`src/rtl/mips_mem_pkg.sv`:
```
// Shared store-path types: access-size codes and queued store entry.
// Lane payload is split out so the aligner can return it as one bundle.
package mips_mem_pkg;

  localparam logic [1:0] SZ_BYTE = 2'b00;
  localparam logic [1:0] SZ_HALF = 2'b01;
  localparam logic [1:0] SZ_WORD = 2'b10;

  localparam int unsigned ENTRY_AW = 32;

  typedef struct packed {
    logic [31:0] data;
    logic [3:0]  be;
  } lane_t;

  typedef struct packed {
    logic [ENTRY_AW-1:0] addr;
    logic [31:0]         data;
    logic [3:0]          be;
  } store_entry_t;

endpackage

```
`src/rtl/store_lane_align.sv`:
```
// Combinational store lane placement and byte-enable generation.
// Reserved size 2'b11 is handled as a word access.
module store_lane_align
  import mips_mem_pkg::*;
(
  input  logic [1:0]  off,
  input  logic [1:0]  size,
  input  logic [31:0] data,
  output lane_t       lane,
  output logic        misaligned
);

  always_comb begin
    lane       = '0;
    misaligned = 1'b0;
    unique case (1'b1)
      (size == SZ_BYTE): begin
        lane.data = {4{data[7:0]}};
        lane.be   = 4'b0001 << off;
      end
      (size == SZ_HALF): begin
        lane.data  = {2{data[15:0]}};
        lane.be    = off[1] ? 4'b1100 : 4'b0011;
        misaligned = off[0];
      end
      default: begin
        lane.data  = data;
        lane.be    = 4'b1111;
        misaligned = (off != 2'b00);
      end
    endcase
  end

endmodule

```
`src/rtl/store_align_buffer.sv`:
```
// Store lane aligner plus FIFO between MEM stage and data-memory port.
// Define MISALIGN_TRAP_EN to drop misaligned stores and flag them.
module store_align_buffer
  import mips_mem_pkg::*;
#(
  parameter int DEPTH  = 4,
  parameter int ADDR_W = 32
) (
  input  logic                     clk,
  input  logic                     rst_n,
  input  logic                     in_valid,
  output logic                     in_ready,
  input  logic [ADDR_W-1:0]        in_addr,
  input  logic [1:0]               in_size,
  input  logic [31:0]              in_data,
  output logic                     mem_valid,
  input  logic                     mem_ready,
  output logic [ADDR_W-1:0]        mem_addr,
  output logic [31:0]              mem_data,
  output logic [3:0]               mem_be,
  output logic [$clog2(DEPTH):0]   count,
  output logic                     misalign_err,
  output logic [ADDR_W-1:0]        err_addr
);

  localparam int PW = $clog2(DEPTH);

  logic [PW:0]       wr_ptr;
  logic [PW:0]       rd_ptr;
  logic [ADDR_W-1:0] addr_q [DEPTH];
  lane_t             lane_q [DEPTH];
  lane_t             lane;
  logic              mis;
  logic              full;
  logic              empty;
  logic              push;
  logic              pop;
  logic              enq;

  store_lane_align u_align (
    .off        (in_addr[1:0]),
    .size       (in_size),
    .data       (in_data),
    .lane       (lane),
    .misaligned (mis)
  );

  // extra pointer bit separates full from empty
  assign empty = (wr_ptr == rd_ptr);
  assign full  = (wr_ptr[PW] != rd_ptr[PW]) &&
                 (wr_ptr[PW-1:0] == rd_ptr[PW-1:0]);

  assign in_ready  = !full;
  assign mem_valid = !empty;
  assign count     = wr_ptr - rd_ptr;

  assign push = in_valid && in_ready;
  assign pop  = mem_valid && mem_ready;

`ifdef MISALIGN_TRAP_EN
  assign enq = push && !mis;

  always_ff @(posedge clk or negedge rst_n) begin
    if (!rst_n) begin
      misalign_err <= 1'b0;
      err_addr     <= '0;
    end else begin
      misalign_err <= push && mis;
      if (push && mis) err_addr <= in_addr;
    end
  end
`else
  logic unused_mis;
  assign unused_mis   = mis;
  assign enq          = push;
  assign misalign_err = 1'b0;
  assign err_addr     = '0;
`endif

  always_ff @(posedge clk or negedge rst_n) begin
    if (!rst_n) begin
      wr_ptr <= '0;
      rd_ptr <= '0;
      for (int i = 0; i < DEPTH; i++) begin
        addr_q[i] <= '0;
        lane_q[i] <= '0;
      end
    end else begin
      if (enq) begin
        addr_q[wr_ptr[PW-1:0]] <= {in_addr[ADDR_W-1:2], 2'b00};
        lane_q[wr_ptr[PW-1:0]] <= lane;
        wr_ptr <= wr_ptr + 1'b1;
      end
      if (pop) rd_ptr <= rd_ptr + 1'b1;
    end
  end

  assign mem_addr = addr_q[rd_ptr[PW-1:0]];
  assign mem_data = lane_q[rd_ptr[PW-1:0]].data;
  assign mem_be   = lane_q[rd_ptr[PW-1:0]].be;

endmodule
```
`config.mk`:
```
export PLATFORM = asap7
export DESIGN_NAME = store_align_buffer
export DESIGN_NICKNAME = d
export VERILOG_FILES = /design/src/rtl/mips_mem_pkg.sv /design/src/rtl/store_lane_align.sv /design/src/rtl/store_align_buffer.sv
export SDC_FILE = /design/constraint.sdc
export NUM_CORES = 1
export LEC_CHECK = 0
export ABC_CLOCK_PERIOD_IN_PS = 490
export BUFFER_PORTS_ARGS = -buffer_cell BUFx2_ASAP7_75t_R
export CORE_AREA = 2 2 20.4 20.6
export CORNER = BC
export DETAILED_ROUTE_END_ITERATION = 7
export DIE_AREA = 0 0 22.4 22.6
export HOLD_SLACK_MARGIN = 10.0
export PLACE_DENSITY = 0.95
export SLEW_MARGIN = 20
export SYNTH_ARGS = -nofsm -noshare
export SYNTH_HDL_FRONTEND = slang
export SYNTH_SLANG_ARGS = --single-unit
```
`constraint.sdc`:
```
# times in ps, capacitances in fF
create_clock -name clk -period 490 [get_ports clk]
set_input_delay 49 -clock clk [delete_from_list [all_inputs] [get_ports clk]]
set_output_delay 49 -clock clk [all_outputs]
set_load 2 [all_outputs]
```
==> out/qor.csv <==
stage;metric;value;unit
cts;clockBufferDepth;3;
die;core-area;336;µm²
timing;slew_headroom;0.185;
final_layout;fin_nets;2000;
die;die_area;506;µm²
worst_setup_path;slowest_stage;BUFx3;
drt;m3_length;2.66;mm
drt;antenna_left;0;
die;start_util;0.636;
timing;post-route-period-util;0.884;
worst_setup_path;critical_path.top_delay_family;buffers and inverters;
timing;skew;5.17;ps
power_and_ir_drop;leakagePower;108;nW
global_route;grt_pass1_vias;14800;
placement;placed_area;229;µm²
worst_setup_path;crit_buf_inv;3;
timing;fmaxAchievable;2.31;GHz
timing;final.setup.tns;0;ps
timing;hold-worst-slack;8.72;ps
cts;numClockSinks;270;
die;die_x;22.4;µm
final_layout;area_delta_synth_final;13.5;%
timing;worst_pin_slew;261;ps
worst_setup_path;rr_startpoint;wr_ptr[0];
drt;drt_pass1_iterations;5;
global_route;grt_max_degree;105;
drt;wl_m4;922;µm
power_and_ir_drop;power;5.04;mW
global_route;grt_pass1_wl;8.01;mm
drt;viasPerCell;7.93;
placement;port_buffers;140;
final_layout;drive_gt1_frac;0.252;
worst_setup_path;rr_endpoint;addr_q[36];
worst_setup_path;cp.arrival;384;ps
synth;synth_area;214;µm²
placement;place.gp.congestion;0.569;
worst_setup_path;cp_cell_sequence;BUFx6f -> BUFx3 -> NAND2x1 -> OA211x2 -> AO21x1 -> BUFx2;
timing;layout_min_cycle_time;433;ps
worst_hold_path;hold_path_class;input port to asynchronous set/reset pin;
worst_setup_path;worstPathRequired;441;ps
cts;cts_max_level;1;
synth;ys_seq_elements;270;
worst_setup_path;path_max_fanout;103;
cts;cts_tree;built;
synth;ys_types;32;
power_and_ir_drop;powerDensity;20800;nW/µm²
worst_setup_path;max_stage_delay;51;ps
die;fp.dieH;22.6;µm
drt;postRouteWirelength;5.19;mm
placement;place_inst;1961;
drt;vias;16600;
timing;rsz0062_at_grt;false;
timing;finalSetupViolations;0;
final_layout;layout_common_cells;DFFASRHQNx1 (270), TIEHIx1 (270), INVx1 (236), BUFx2 (219), AO21x1 (162);
drt;wl_m2;1.44;mm
synth;synthCells;1537;
cts;post-cts-setup-buffer-count;0;
power_and_ir_drop;irDropWorstVdd;0.00915;V
timing;hold_viol;0;
outcome;status;complete, no violations;
final_layout;final_area;242;µm²
worst_setup_path;reg2regPathDepth;6;
drt;drc;0;
timing;drv_slew;0;
synth;syn_avg_cell_area;0.139;µm²
worst_setup_path;endpoint_kind;primary output;
worst_setup_path;cp-start-kind;register;
cts;cts_made_buffers;30;
die;pin_count;176;
worst_setup_path;reg2reg_slack;82;ps
run;maxCapViolCount;0;
final_layout;final_cells;2089;
global_route;grt.total_usage;0.120;
final_layout;post-route-util;0.721;
timing;fin_ws;57.0;ps
placement;hpwl;3.16;mm
global_route;grt-ovfl-total;0;
placement;dpl_worst_slack;136;ps
final_layout;antennaDiodeCount;0;
cts;clockRootBuffer;BUFx4;
die;std_cell_rows;68;
synth;yosysWarnings;1;
cts;clk_pin_slew;14;ps
worst_setup_path;critical_path_class;register to primary output;
drt;drt_iter0_drc;502;
worst_setup_path;cp-startpoint;rd_ptr[1];
cts;clk_latency;75;ps
synth;seq_area_frac_synth;0.479;
drt;wl_per_cell;2.49;µm
## worst max-delay path by stage
stage	endpoint	depth (start not counted)	slack [ps]
after floorplan	mem_data[12]	6	266
after global routing	mem_data[15]	6	48
final	mem_data[15]	6	57
after detailed placement	addr_q[38]	6	136
after global placement	addr_q[37]	6	142
after CTS	mem_addr[14]	6	65
## what timing repair did
item / CTS / global route
hold buffers: 69 / 3
resized for setup: 0 / 0
hold endpoints to repair: 214 / 8
## state kept, by name (all words and copies together) (netlist names)
name and flops:
addr_q 120, wr_ptr 3, lane_q 144, rd_ptr 3
## per-layer routing
metal  vias to the layer above  share of wire  track usage
M1                        5680              -            -
M2                        8818           0.28        0.269
M3                        1885           0.51        0.258
M4                         182           0.18       0.0309
M5                           2          0.034       0.0245
M6                           0        0.00019            0
M7                           -              0            0
## cell usage after synthesis (all sizes together)
cell type	instances	area (µm²)
NOR2	67	5.86
OA22	2	0.292
AO32	151	17.7
OAI21	24	2.80
AO31	1	0.233
OR2	4	0.350
OA211	76	8.86
NAND3	1	0.160
AND4	1	0.102
TIEHI	1	0.0437
TIELO	1	0.0437
XOR2	2	0.321
AND2	69	6.04
NAND2	96	8.57
AO21	162	14.2
XNOR2	7	1.14
OA21	31	3.16
AND3	58	5.07
INV	237	10.4
AOI21	86	10.0
DFFASRHQN	270	102
BUF	177	14.7
FA	1	0.204
OR3	12	1.05
## power breakdown
part	switching (mW)	leakage (nW)	total, mW	internal (mW)
combinational	1.45	68.9	2.64	1.19
clock	0.298	7.32	0.732	0.434
sequential	0.260	31.6	1.67	1.40
total	2.01	108	5.04	3.03
## cell type report
| class | instances | area [µm²] |
|---|---|---|
| Timing Repair Buffer | 234 | 17.6 |
| Inverter | 237 | 10.4 |
| Tie cell | 305 | 13.3 |
| Sequential cell | 270 | 102 |
| Tap cell | 136 | 3.97 |
| Clock inverter | 4 | 0.292 |
| Fill cell | 1435 | 93.7 |
| Clock buffer | 52 | 8.30 |
| Multi-Input combinational cell | 851 | 86.2 |
## worst register-to-register path, stage by stage (launching register included)
cell         delay, ps
DFFASRHQNx1         66
XNOR2x1             30
INVx3                9
OR3x4               62
NAND2x2            124
BUFx3               56
AO32x1              45
## cells by family (layout without fill, tap and decap cells)
| group | Yosys count | after routing | share of synthesized area |
|---|---|---|---|
| and+or+nand+nor | 308 | 308 | 0.127 |
| xor gates and xnor gates | 9 | 9 | 0.00682 |
| other | 2 | 305 | 0.000409 |
| adders and majority gates | 1 | 1 | 0.000955 |
| AOI/OAI and AO/OA | 533 | 533 | 0.268 |
| buffers and inverters | 414 | 527 | 0.117 |
| DFF | 270 | 270 | 0.479 |
(Power assumes the default switching activity.)
